$ cat src/rtl/solver_feeder_if.sv
// solver_feeder_if: job, limb-write, solver-status and result signals of one solver feeder
// Ports (master = feeder side):
//   job_valid/job_ready/job_data     host limb stream into the feeder
//   wr_en/wr_sel/wr_limb/wr_data     limb writes toward the solver
//   solver_ready/solver_iter         solver completion level and iteration count
//   res_valid/res_ready/res_*        result handshake back to the host
//   busy                             a job is partially loaded or in flight
interface solver_feeder_if #(
    parameter int LIMB_INDEX_BITS = 6,
    parameter int LIMB_SIZE_BITS  = 27
);
    logic                       job_valid;
    logic                       job_ready;
    logic [LIMB_SIZE_BITS-1:0]  job_data;
    logic                       wr_en;
    logic                       wr_sel;
    logic [LIMB_INDEX_BITS-1:0] wr_limb;
    logic [LIMB_SIZE_BITS-1:0]  wr_data;
    logic                       solver_ready;
    logic [LIMB_SIZE_BITS-1:0]  solver_iter;
    logic                       res_valid;
    logic                       res_ready;
    logic [LIMB_SIZE_BITS-1:0]  res_iterations;
    logic                       res_timeout;
    logic                       busy;
    modport master (
        input  job_valid, job_data, solver_ready, solver_iter, res_ready,
        output job_ready, wr_en, wr_sel, wr_limb, wr_data,
               res_valid, res_iterations, res_timeout, busy
    );
    modport slave (
        output job_valid, job_data, solver_ready, solver_iter, res_ready,
        input  job_ready, wr_en, wr_sel, wr_limb, wr_data,
               res_valid, res_iterations, res_timeout, busy
    );
endinterface

$ cat src/rtl/solver_feeder.sv
// solver_feeder: replays a c_re/c_im limb job onto a solver and returns its iteration count or a timeout
// Ports:
//   clock, reset   rising-edge clock, synchronous active-high reset
//   bus (master)   job stream in, limb writes out, solver status in, result handshake out, busy
module solver_feeder #(
    parameter int LIMB_INDEX_BITS = 6,
    parameter int LIMB_SIZE_BITS  = 27,
    parameter int NUM_LIMBS       = 4,
    parameter int TIMEOUT_BITS    = 32,
    parameter int TIMEOUT_CYCLES  = 0
) (
    input logic              clock,
    input logic              reset,
    solver_feeder_if.master  bus
);
    typedef enum logic [1:0] {S_LOAD, S_WAIT, S_RESULT} state_t;
    state_t                     state, state_n;
    logic [LIMB_INDEX_BITS-1:0] cnt, cnt_n, wr_limb_n;
    logic [TIMEOUT_BITS-1:0]    wcnt, wcnt_n;
    logic [LIMB_SIZE_BITS-1:0]  wr_data_n, res_iterations_n;
    logic sel, sel_n, armed, armed_n;
    logic wr_en_n, wr_sel_n, res_valid_n, res_timeout_n, busy_n;
    logic accept, last, done, expired;
    assign bus.job_ready = (state == S_LOAD) & ~reset;
    assign accept  = bus.job_valid & (state == S_LOAD);
    assign last    = cnt == LIMB_INDEX_BITS'(NUM_LIMBS - 1);
    // out_ready may still be high from the previous job; only trust it once seen low
    assign done    = armed & bus.solver_ready;
    assign expired = (TIMEOUT_CYCLES != 0) && (wcnt == TIMEOUT_BITS'(TIMEOUT_CYCLES - 1));
    always_comb begin
        state_n          = state;
        cnt_n            = cnt;
        sel_n            = sel;
        armed_n          = armed;
        wcnt_n           = wcnt;
        wr_en_n          = 1'b0;
        wr_sel_n         = bus.wr_sel;
        wr_limb_n        = bus.wr_limb;
        wr_data_n        = bus.wr_data;
        res_valid_n      = bus.res_valid;
        res_iterations_n = bus.res_iterations;
        res_timeout_n    = bus.res_timeout;
        case (state)
            S_LOAD: if (accept) begin
                wr_en_n   = 1'b1;
                wr_sel_n  = sel;
                wr_limb_n = cnt;
                wr_data_n = bus.job_data;
                cnt_n     = last ? '0 : cnt + 1'b1;
                sel_n     = last ? ~sel : sel;
                state_n   = (last & sel) ? S_WAIT : S_LOAD;
            end
            S_WAIT: begin
                armed_n = armed | ~bus.solver_ready;
                if (done) begin
                    res_iterations_n = bus.solver_iter;
                    res_timeout_n    = 1'b0;
                    res_valid_n      = 1'b1;
                    state_n          = S_RESULT;
                end else begin
                    wcnt_n = wcnt + 1'b1;
                    if (expired) begin
                        res_iterations_n = '0;
                        res_timeout_n    = 1'b1;
                        res_valid_n      = 1'b1;
                        state_n          = S_RESULT;
                    end
                end
            end
            S_RESULT: if (bus.res_ready) begin
                res_valid_n = 1'b0;
                armed_n     = 1'b0;
                wcnt_n      = '0;
                state_n     = S_LOAD;
            end
            default: state_n = S_LOAD;
        endcase
        busy_n = (state_n != S_LOAD) | (cnt_n != '0) | sel_n;
    end
    always_ff @(posedge clock) begin
        if (reset) begin
            state              <= S_LOAD;
            cnt                <= '0;
            sel                <= 1'b0;
            armed              <= 1'b0;
            wcnt               <= '0;
            bus.wr_en          <= 1'b0;
            bus.wr_sel         <= 1'b0;
            bus.wr_limb        <= '0;
            bus.wr_data        <= '0;
            bus.res_valid      <= 1'b0;
            bus.res_iterations <= '0;
            bus.res_timeout    <= 1'b0;
            bus.busy           <= 1'b0;
        end else begin
            state              <= state_n;
            cnt                <= cnt_n;
            sel                <= sel_n;
            armed              <= armed_n;
            wcnt               <= wcnt_n;
            bus.wr_en          <= wr_en_n;
            bus.wr_sel         <= wr_sel_n;
            bus.wr_limb        <= wr_limb_n;
            bus.wr_data        <= wr_data_n;
            bus.res_valid      <= res_valid_n;
            bus.res_iterations <= res_iterations_n;
            bus.res_timeout    <= res_timeout_n;
            bus.busy           <= busy_n;
        end
    end
endmodule
$ cat src/flat_wrapper.sv
// flat-port wrapper written by rule: the top's interface ports become plain ports
module solver_feeder_flat 
#(
    parameter int LIMB_INDEX_BITS = 6,
    parameter int LIMB_SIZE_BITS  = 27,
    parameter int NUM_LIMBS       = 4,
    parameter int TIMEOUT_BITS    = 32,
    parameter int TIMEOUT_CYCLES  = 0
)
  (clock, reset, bus_job_valid, bus_job_data, bus_solver_ready, bus_solver_iter, bus_res_ready, bus_job_ready, bus_wr_en, bus_wr_sel, bus_wr_limb, bus_wr_data, bus_res_valid, bus_res_iterations, bus_res_timeout, bus_busy);
  solver_feeder_if #(.LIMB_INDEX_BITS(LIMB_INDEX_BITS), .LIMB_SIZE_BITS(LIMB_SIZE_BITS)) bus_i ();
  input logic clock;
  input logic reset;
  input wire logic [$bits(bus_i.job_valid)-1:0] bus_job_valid;
  input wire logic [$bits(bus_i.job_data)-1:0] bus_job_data;
  input wire logic [$bits(bus_i.solver_ready)-1:0] bus_solver_ready;
  input wire logic [$bits(bus_i.solver_iter)-1:0] bus_solver_iter;
  input wire logic [$bits(bus_i.res_ready)-1:0] bus_res_ready;
  output wire logic [$bits(bus_i.job_ready)-1:0] bus_job_ready;
  output wire logic [$bits(bus_i.wr_en)-1:0] bus_wr_en;
  output wire logic [$bits(bus_i.wr_sel)-1:0] bus_wr_sel;
  output wire logic [$bits(bus_i.wr_limb)-1:0] bus_wr_limb;
  output wire logic [$bits(bus_i.wr_data)-1:0] bus_wr_data;
  output wire logic [$bits(bus_i.res_valid)-1:0] bus_res_valid;
  output wire logic [$bits(bus_i.res_iterations)-1:0] bus_res_iterations;
  output wire logic [$bits(bus_i.res_timeout)-1:0] bus_res_timeout;
  output wire logic [$bits(bus_i.busy)-1:0] bus_busy;
  assign bus_i.job_valid = bus_job_valid;
  assign bus_i.job_data = bus_job_data;
  assign bus_i.solver_ready = bus_solver_ready;
  assign bus_i.solver_iter = bus_solver_iter;
  assign bus_i.res_ready = bus_res_ready;
  assign bus_job_ready = bus_i.job_ready;
  assign bus_wr_en = bus_i.wr_en;
  assign bus_wr_sel = bus_i.wr_sel;
  assign bus_wr_limb = bus_i.wr_limb;
  assign bus_wr_data = bus_i.wr_data;
  assign bus_res_valid = bus_i.res_valid;
  assign bus_res_iterations = bus_i.res_iterations;
  assign bus_res_timeout = bus_i.res_timeout;
  assign bus_busy = bus_i.busy;
  solver_feeder #(.LIMB_INDEX_BITS(LIMB_INDEX_BITS), .LIMB_SIZE_BITS(LIMB_SIZE_BITS), .NUM_LIMBS(NUM_LIMBS), .TIMEOUT_BITS(TIMEOUT_BITS), .TIMEOUT_CYCLES(TIMEOUT_CYCLES)) u_core (.clock(clock), .reset(reset), .bus(bus_i));
endmodule
$ cat config.mk
export PLATFORM = asap7
export DESIGN_NAME = solver_feeder_flat
export DESIGN_NICKNAME = d
export VERILOG_FILES = /design/src/rtl/solver_feeder_if.sv /design/src/rtl/solver_feeder.sv /design/src/flat_wrapper.sv
export SDC_FILE = /design/constraint.sdc
export NUM_CORES = 1
export LEC_CHECK = 0
export ABC_AREA = 1
export ABC_CLOCK_PERIOD_IN_PS = 590
export BUFFER_PORTS_ARGS = -buffer_cell BUFx2_ASAP7_75t_R
export CORE_MARGIN = 1.5
export CORE_UTILIZATION = 40
export CORNER = WC
export DETAILED_ROUTE_END_ITERATION = 8
export GPL_ROUTABILITY_DRIVEN = 0
export HOLD_SLACK_MARGIN = 12.0
export PLACE_DENSITY = 0.66
export SYNTH_ARGS = -nofsm -noshare
export SYNTH_HDL_FRONTEND = slang
export SYNTH_SLANG_ARGS = --single-unit
$ cat constraint.sdc
# times in ps, capacitances in fF
create_clock -name clock -period 590 [get_ports clock]
set_input_delay 118 -clock clock [delete_from_list [all_inputs] [get_ports clock]]
set_output_delay 118 -clock clock [all_outputs]
set_load 2 [all_outputs]
==> results of run 1 <==
placed cells by master, fill, tap and decap left out:
master and n:
OA211x2 27, AO21x1 7, DFFHQNx1 74, OAI21x1 4, BUFx24 1, AND2x2 10
BUFx10 2, NAND2x1 5, BUFx6f 1, INVx1 78, BUFx4 9, XOR2x2 2
OA21x2 64, AND3x1 4, AOI21x1 8, NAND3x1 3, OR3x1 27, INVx4 1
NOR2x2 3, NOR3x1 4, NOR2x1 10, TIELOx1 1, INVx2 2, INVx3 3
BUFx4f 1, BUFx2 126, NAND2x2 1
registers in the layout, indices dropped and copies added, names as in the netlist:
register	cells
u_core.sel	1
u_core.bus.wr_sel	1
u_core.bus.wr_data	27
u_core.bus.res_valid	1
u_core.state	2
u_core.cnt	6
u_core.bus.busy	1
u_core.armed	1
u_core.bus.wr_limb	6
u_core.bus.wr_en	1
u_core.bus.res_iterations	27
metal layers:
layer	track usage	routed length [um]	vias up
M7	0	0	-
M6	0	0	0
M5	0.03230	66	0
M4	0.03508	136	63
M3	0.1004	393	207
M2	0.1461	434	1732
M1	-	-	1376
layout make-up:
| type | instances | area (um2) | share of cell area |
|---|---|---|---|
| Tie cell | 1 | 0.04374 | 0.0007591 |
| Multi-Input combinational cell | 179 | 18.62 | 0.3231 |
| Tap cell | 80 | 2.333 | 0.04049 |
| Sequential cell | 74 | 21.58 | 0.3745 |
| Inverter | 82 | 3.689 | 0.06402 |
| Clock inverter | 2 | 0.1458 | 0.002530 |
| Clock buffer | 14 | 1.954 | 0.03391 |
| Timing Repair Buffer | 126 | 9.258 | 0.1607 |
cell families (layout without fill, tap and decap cells):
group | after synthesis | count (layout) | synth area share
buffers and inverters | 135 | 224 | 0.1761
AND/OR/NAND/NOR | 67 | 67 | 0.1352
XOR/XNOR | 2 | 2 | 0.006567
AO/OA/AOI/OAI | 110 | 110 | 0.2394
flip-flops | 74 | 74 | 0.4418
other | 1 | 1 | 0.0008955
through the flow:
step	setup WS (ps)	area (um2)
global route	101.5	57.62
CTS	123.2	57.62
finish	127.3	57.62
floorplan	211.9	48.84
detailed placement	100.8	55.52
global placement	105.2	55.52
worst reg2reg max path: stages, from the launching register on:
cell and delay [ps]:
DFFHQNx1 119, NAND2x2 47, NOR2x2 69, INVx2 119, AO21x1 61, AND2x2 30
power by group:
group / internal [uW] / switching (uW)
Combinational: 15.8 / 13.9
Clock: 50.6 / 40.6
Sequential: 121 / 1.61
worst paths after layout:
check / cells after the start / to / from / slack (ps)
hold / removal: 2 / u_core.bus.wr_data[3] / bus_job_data[3] / 57
setup / recovery: 5 / u_core.bus.wr_limb[0] / u_core.state[0] / 127
setup reg to reg: 5 / u_core.bus.wr_limb[0] / u_core.state[0] / 127
hold reg to reg: 1 / u_core.bus.wr_limb[1] / u_core.bus.wr_limb[1] / 78
==> metrics.md, run 1 <==
| Metric | Value |
|---|---|
| Syn Area/Cell | `0.1256 um2` |
| WP buf/inv | `1` |
| Unrepaired setup endpoints after global routing | `false` |
| Postcts setup bufs | `0` |
| Outcome | `finished, final reports clean` |
| Worst Path Max Fanout | `34` |
| Worst path arrival time | `about 540 ps` |
| Input/output buffers | `about 120` |
| Top-count cell post-synth | `INVx1` |
| Num rows | `40` |
| Net count after synthesis | `about 450` |
| Worst path cell trace | `NAND2x2 -> NOR2x2 -> INVx2 -> AO21x1 -> AND2x2` |
| Htree depth | `3` |
| Critical Path Max Stage Delay | `119 ps` |
| Clock Tree Buf Depth | `2` |
| Initial cell density of the core | `0.4105` |
| Drt total wl | `a little over 1000 um` |
| P_leak | `0.7586 uW` |
| Kind of critical path | `flop to flop` |
| Slew Viols, Final | `0` |
| CTS Sinks | `74` |
| Max Cap Viol | `0` |
| Die height | `about 14 um` |
| Final hold vios | `0` |
| Die Footprint | `a little under 200 um2` |
| Avg WL per Cell | `about 1.8 um` |
| Post-synth ARST share | `0` |
| WHS | `around 57 ps` |
| Synth Flop Type | `DFFHQNx1` |
| Yosys warnings | `1` |
| Largest delay contributor family on the critical path | `simple AND/OR/NAND/NOR gates` |
| Total CTS buffers | `9` |
| Setup clock skew after layout | `around 5.4 ps` |
| Pwr Density | `approximately 4200 mW/mm2` |
| Hold-fix buffers at CTS | `0` |
| I/O Pins | `between 100 and 150` |
| CTS tree | `built` |
| Core Region | `around 120 um2` |
| Seq cells post-synth | `74` |
| Die width | `14.05 um` |
| N_diodes | `0` |
| Drt drc | `0` |
| DR vias/cell | `6.054` |
| Routed vias | `3378` |
| First-pass GRT wire length | `around 1600 um` |
| Fin crit share | `0.7842` |
| DR pass1 iterations | `4` |
| Critical Path RT | `between 600 and 700 ps` |
| Yosys top cell by area | `DFFHQNx1` |
| Most common library cells after synthesis | `INVx1, DFFHQNx1, OA21x2, BUFx2` |
| HP Class | `input pin to flop` |
| Worst-margin pin slew | `195.5 ps` |
| Share of the yosys chip area belonging to registers | `0.4418` |
| Worst setup EP type | `flop` |
| Vias in the first global route | `between 3000 and 4000` |
| Setup violations, final | `0` |
| Largest net degree at the start of global routing | `44` |
| Total of cells resized after clock tree synthesis | `0` |
| Gr usage total | `0.06276` |
| Worst skew pair latency | `between 90 and 100 ps` |
| Post-synth top area share | `0.4418` |
| Post-DRT Antenna Nets | `0` |
| Placed Cells | `roughly 540` |
| Grt ovf | `0` |
| Cells after Synth | `between 300 and 400` |
| Layout Nets | `532` |
| Finished Core Util | `0.4843` |
| Root Driver | `BUFx4` |
| Mapped Area | `a little under 50 um2` |
| Final min period | `462.7 ps` |
| Starting DRT DRC Count | `47` |
| CP max stage cell | `DFFHQNx1` |
| Area grow syn2layout | `17.97%` |
| Clock transition at path regs | `36 ps` |
| Fmax | `2161 MHz` |
| Max rail drop VDD | `0.002312 V` |
| Post-DP HPWL | `about 760 um` |
| Layout cell share with drive strength beyond 1 | `0.5293` |
| Final std cells w/o fill | `558` |
| Crit path launch type | `flop` |
| # fillers | `634` |
| Synth top area cells | `DFFHQNx1, OA21x2, INVx1` |
| Post-route setup TNS | `0 ps` |
| Max-slew headroom | `0.3891` |
| Number of library cell types mapped by synthesis | `25` |
| Tot Pwr | `243.8 uW` |
No activity file was read; power rests on OpenSTA's default activity.
==> run 2: changes to the inputs <==
--- a/config.mk
+++ b/config.mk
@@ -6,7 +6,7 @@
 export NUM_CORES = 1
 export LEC_CHECK = 0
 export ABC_AREA = 1
-export ABC_CLOCK_PERIOD_IN_PS = 590
+export ABC_CLOCK_PERIOD_IN_PS = 480
 export BUFFER_PORTS_ARGS = -buffer_cell BUFx2_ASAP7_75t_R
 export CORE_MARGIN = 1.5
 export CORE_UTILIZATION = 40
==> constraint.sdc (replaced) <==
# times in ps, capacitances in fF
create_clock -name clock -period 480 [get_ports clock]
set_input_delay 96 -clock clock [delete_from_list [all_inputs] [get_ports clock]]
set_output_delay 96 -clock clock [all_outputs]
set_load 2 [all_outputs]
==> metrics.md, run 2 (synthesis results as in run 1) <==
| Metric | Value |
|---|---|
| Final std cells w/o fill | `561 (+0.54%)` |
| Die height | `14.05 um (unchanged)` |
| Fin crit share | `0.8992 (+0.1150)` |
| Final hold vios | `0 (unchanged)` |
| Worst path cell trace | `NAND2x2 -> NOR2x2 -> BUFx2 -> OA21x2 -> OA21x2` |
| Max rail drop VDD | `0.003256 V (+41%)` |
| Hold-fix buffers at CTS | `0 (unchanged)` |
| DR vias/cell | `6.005 (-0.80%)` |
| HP Class | `input pin to flop` |
| CTS Sinks | `74 (unchanged)` |
| N_diodes | `0 (unchanged)` |
| Layout cell share with drive strength beyond 1 | `0.5322 (+0.002936)` |
| First-pass GRT wire length | `1544 um (-1.1%)` |
| Max Cap Viol | `0 (unchanged)` |
| Worst Path Max Fanout | `24 (-29%)` |
| Crit path launch type | `flop` |
| Slew Viols, Final | `0 (unchanged)` |
| # fillers | `618 (-2.5%)` |
| Die Footprint | `197.4 um2 (unchanged)` |
| DR pass1 iterations | `4 (unchanged)` |
| Kind of critical path | `flop to flop` |
| Post-route setup TNS | `0 ps (unchanged)` |
| Largest net degree at the start of global routing | `31 (-30%)` |
| Die width | `14.05 um (unchanged)` |
| Area grow syn2layout | `18.90%` |
| P_leak | `0.7688 uW (+1.3%)` |
| Drt total wl | `1007 um (-2.3%)` |
| WHS | `34.73 ps (-22.58 ps)` |
| Critical Path Max Stage Delay | `120 ps (about the same)` |
| Num rows | `40 (unchanged)` |
| CP max stage cell | `DFFHQNx1` |
| Fmax | `2317 MHz (+7.2%)` |
| Layout Nets | `535 (+0.56%)` |
| Final min period | `431.6 ps (-31.04 ps)` |
| Worst skew pair latency | `92 ps (about the same)` |
| Top sig layer | `M5` |
| Total CTS buffers | `9 (unchanged)` |
| Vias in the first global route | `3107 (-2.0%)` |
| Critical Path RT | `552 ps (-112 ps)` |
| Starting DRT DRC Count | `80 (+70%)` |
| Postcts setup bufs | `0 (unchanged)` |
| Total of cells resized after clock tree synthesis | `0 (unchanged)` |
| Tot Pwr | `299.6 uW (+23%)` |
| Pwr Density | `5158 mW/mm2 (+22%)` |
| Worst path arrival time | `504 ps (-33 ps)` |
| Drt drc | `0 (unchanged)` |
| Core Region | `119.0 um2 (unchanged)` |
| Commonest cells after routing, fill and taps aside | `BUFx2, INVx1, DFFHQNx1, OA21x2` |
| Crit path top cell by count | `OA21x2` |
| Gr usage total | `0.06159 (-0.001163)` |
| Max-slew headroom | `0.4981 (+0.1090)` |
| DR WL M3 | `363 um (-7.6%)` |
| Grt ovf | `0 (unchanged)` |
| Most common library cell in the layout ignoring fill and taps | `BUFx2` |
| Post-DP HPWL | `778.1 um (+2.2%)` |
| Outcome | `finished, final reports clean` |
| Htree depth | `3 (unchanged)` |
| Worst setup EP type | `flop` |
| I/O Pins | `125 (unchanged)` |
| Worst-margin pin slew | `160.6 ps (-34.88 ps)` |
| Routed wl M4 | `123 um (-9.6%)` |
| Setup clock skew after layout | `5.276 ps (-0.1335 ps)` |
| CTS tree | `built` |
| Finished Core Util | `0.4881 (+0.003799)` |
| Root Driver | `BUFx4` |
| Unrepaired setup endpoints after global routing | `false` |
| Input/output buffers | `123 (unchanged)` |
| Wire length on M2 | `434 um (unchanged)` |
| Initial cell density of the core | `0.4105 (unchanged)` |
| Biggest regs | `u_core.bus.res_iterations: 27 flops, u_core.bus.wr_data: 27 flops` |
| Setup violations, final | `0 (unchanged)` |
| Placed Cells | `545 (+0.55%)` |
| Clock transition at path regs | `37 ps (about the same)` |
| Post-DRT Antenna Nets | `0 (unchanged)` |
| Routed vias | `3369 (-0.27%)` |
| Avg WL per Cell | `1.795 um (-2.9%)` |
| Clock Tree Buf Depth | `2 (unchanged)` |
[run 2: worst paths after layout]
| check | from | to | slack [ps] | cells after the start |
|---|---|---|---|---|
| worst max-delay path | u_core.state[0] | u_core.bus.wr_data[18] | 48 | 5 |
| worst min-delay path | bus_job_data[23] | u_core.bus.wr_data[23] | 35 | 2 |
| worst max register to register | u_core.state[0] | u_core.bus.wr_data[18] | 48 | 5 |
| worst min register to register | u_core.bus.wr_sel | u_core.bus.wr_sel | 78 | 1 |
[run 2: cell type report]
| class | instances | area, um2 | area share |
|---|---|---|---|
| timing repair buffer | 129 | 9.710 | 0.1672 |
| clock inverter | 2 | 0.1458 | 0.002511 |
| inverter | 82 | 3.689 | 0.06352 |
| multi-input combinational | 179 | 18.62 | 0.3206 |
| sequential | 74 | 21.58 | 0.3716 |
| clock buffer | 14 | 1.954 | 0.03364 |
| tie | 1 | 0.04374 | 0.0007532 |
| tap | 80 | 2.333 | 0.04017 |
[run 2: power by group]
group	internal [uW]	switching, uW	total, uW
clock network	62.1	49.4	112
logic	19.9	17.2	37.7
registers	148	1.97	150
total	230	68.6	300
[run 2: per-stage QoR]
stage	setup WS, ps	cell area, um2
2_1_floorplan	112.2	48.84
3_3_place_gp	50.93	55.97
3_5_place_dp	49.18	55.97
4_1_cts	48.45	58.07
5_1_grt	32.00	58.07
6_report	48.38	58.07
[run 2: layer usage]
metal  vias up  GRT usage
M1        1382          -
M2        1721     0.1411
M3         203    0.09484
M4          63    0.03828
M5           0    0.03519
M6           0          0
M7           -          0
[run 2: worst max-delay path: cells and delay by family, from the launching register on]
kind	cells	cell delay, ps
DFF	1	120
and+or+nand+nor	2	101
buffers and inverters	1	97
AOI/OAI and AO/OA	2	88
==> run 3: changes to the inputs <==
--- a/config.mk
+++ b/config.mk
@@ -9,12 +9,12 @@
 export ABC_CLOCK_PERIOD_IN_PS = 480
 export BUFFER_PORTS_ARGS = -buffer_cell BUFx2_ASAP7_75t_R
 export CORE_MARGIN = 1.5
-export CORE_UTILIZATION = 40
+export CORE_UTILIZATION = 28
 export CORNER = WC
 export DETAILED_ROUTE_END_ITERATION = 8
 export GPL_ROUTABILITY_DRIVEN = 0
 export HOLD_SLACK_MARGIN = 12.0
-export PLACE_DENSITY = 0.66
+export SKIP_CTS_REPAIR_TIMING = 1
 export SYNTH_ARGS = -nofsm -noshare
 export SYNTH_HDL_FRONTEND = slang
 export SYNTH_SLANG_ARGS = --single-unit
==> metrics.md, run 3 (synthesis results as in run 1) <==
| Metric | Value |
|---|---|
| Critical Path RT | `554 ps (+2 ps)` |
| Drt total wl | `1062 um (+5.5%)` |
| Starting DRT DRC Count | `66 (-18%)` |
| Setup clock skew after layout | `5.448 ps (+0.1715 ps)` |
| Routed wl M4 | `138 um (+12%)` |
| Final std cells w/o fill | `577 (+2.9%)` |
| Biggest regs | `u_core.bus.res_iterations: 27 flops, u_core.bus.wr_data: 27 flops` |
| Wire length on M2 | `446 um (+2.8%)` |
| P_leak | `0.7771 uW (+1.1%)` |
| Worst slack at placement | `54.37 ps (+5.191 ps)` |
| Gr usage total | `0.04991 (-0.01169)` |
| First-pass GRT wire length | `1667 um (+8.0%)` |
| Die width | `16.21 um (+15%)` |
| Max rail drop VDD | `0.002305 V (-29%)` |
| Pwr Density | `5512 mW/mm2 (+6.9%)` |
| Worst Path Max Fanout | `34 (+42%)` |
| Outcome | `finished, final reports clean` |
| Worst-margin pin slew | `149.3 ps (-11.33 ps)` |
| Commonest cells after routing, fill and taps aside | `BUFx2, INVx1, DFFHQNx1, OA21x2` |
| Worst path arrival time | `496 ps (-8 ps)` |
| CTS tree | `built` |
| Vias in the first global route | `3221 (+3.7%)` |
| Setup violations, final | `0 (unchanged)` |
| Layout cell share with drive strength beyond 1 | `0.5322 (unchanged)` |
| Post-route setup TNS | `0 ps (unchanged)` |
| Fin area | `58.93 um2 (+1.5%)` |
| Max Cap Viol | `0 (unchanged)` |
| Final setup margin | `58.36 ps (+9.975 ps)` |
| DR pass1 iterations | `2 (-2)` |
| Post-DP HPWL | `806.6 um (+3.7%)` |
| Drt drc | `0 (unchanged)` |
| N_diodes | `0 (unchanged)` |
| Worst setup EP type | `flop` |
| CTS Sinks | `74 (unchanged)` |
| Final hold vios | `0 (unchanged)` |
| DR WL M3 | `412 um (+13%)` |
| Crit path launch type | `flop` |
| Clock transition at path regs | `38 ps (about the same)` |
| Htree depth | `3 (unchanged)` |
| Kind of critical path | `flop to flop` |
| Core Region | `170.8 um2 (+44%)` |
| Input/output buffers | `123 (unchanged)` |
| Post-DRT Antenna Nets | `0 (unchanged)` |
| # fillers | `838 (+36%)` |
| Die height | `16.21 um (+15%)` |
| Area grow syn2layout | `20.66%` |
| Worst skew pair latency | `92 ps (about the same)` |
| Num rows | `48 (+20%)` |
| Final min period | `421.6 ps (-9.975 ps)` |
| Placed cell area | `56.28 um2 (+0.55%)` |
| Fin crit share | `0.8784 (-0.02078)` |
| Root Driver | `BUFx4` |
| Initial cell density of the core | `0.2860 (-0.1245)` |
| Max-slew headroom | `0.5335 (+0.03539)` |
| DR vias/cell | `5.828 (-2.9%)` |
| Die Footprint | `262.7 um2 (+33%)` |
| I/O Pins | `125 (unchanged)` |
| Unrepaired setup endpoints after global routing | `false` |
| Total CTS buffers | `9 (unchanged)` |
| Largest net degree at the start of global routing | `35 (+13%)` |
| Routed vias | `3363 (-0.18%)` |
| Avg WL per Cell | `1.841 um (+2.5%)` |
| Fmax | `2372 MHz (+2.4%)` |
| Most common library cell in the layout ignoring fill and taps | `BUFx2` |
| Placed Cells | `561 (+2.9%)` |
| Layout Nets | `535 (unchanged)` |
| Grt ovf | `0 (unchanged)` |
| Clock Tree Buf Depth | `2 (unchanged)` |
| HP Class | `input pin to flop` |
| Slew Viols, Final | `0 (unchanged)` |
==> run 3: changes by cell type in the layout (fill, tap and decap cells not counted), sizes merged <==
cell  previous run  this run
INV             84        82
BUF            143       145
==> run 3: final cells by class <==
type,instances,area [um2],share of cell area
multi-input combinational,179,18.62,0.3159
tap,96,2.799,0.04750
inverter,82,3.689,0.06259
sequential,74,21.58,0.3662
timing repair buffer,129,9.550,0.1620
clock buffer,16,2.654,0.04503
tie,1,0.04374,0.0007422
==> run 3: stage by stage <==
step	hold slack [ps]	utilization	total power, uW
CTS	29.53	0.3451	327.7
detailed placement	79.04	0.3296	193.8
finish	33.39	0.3451	324.9
global route	23.33	0.3451	335.1
global placement	78.78	0.3296	193.5
floorplan	75.57	-	180.5
==> run 3: routing by layer <==
| metal | track usage | vias to the layer above | share of wire |
|---|---|---|---|
| M1 | - | 1382 | - |
| M2 | 0.1118 | 1728 | 0.42 |
| M3 | 0.08249 | 193 | 0.39 |
| M4 | 0.03006 | 60 | 0.13 |
| M5 | 0.02340 | 0 | 0.060 |
| M6 | 0 | 0 | 0 |
| M7 | 0 | - | 0 |
==> run 3: path summary, 6_finish.rpt <==
path	endpoint	slack [ps]	startpoint	depth (start not counted)
worst max register to register	u_core.bus.wr_limb[0]	58	u_core.state[0]	6
worst max-delay path	u_core.bus.wr_limb[0]	58	u_core.state[0]	6
worst min register to register	u_core.bus.wr_limb[1]	78	u_core.bus.wr_limb[1]	1
worst min-delay path	u_core.bus.wr_data[5]	33	bus_job_data[5]	2
==> run 3: power breakdown <==
| part | switching, uW | total, uW | internal [uW] |
|---|---|---|---|
| sequential | 1.99 | 150 | 148 |
| clock | 51.3 | 137 | 85.7 |
| combinational | 17.3 | 37.6 | 19.7 |
==> run 3: critical path, stage by stage, from the launching register on <==
cell and delay (ps):
DFFHQNx1 119, NAND2x2 48, NOR2x2 60, INVx2 20, BUFx3 77, AO21x1 47, AND2x2 29
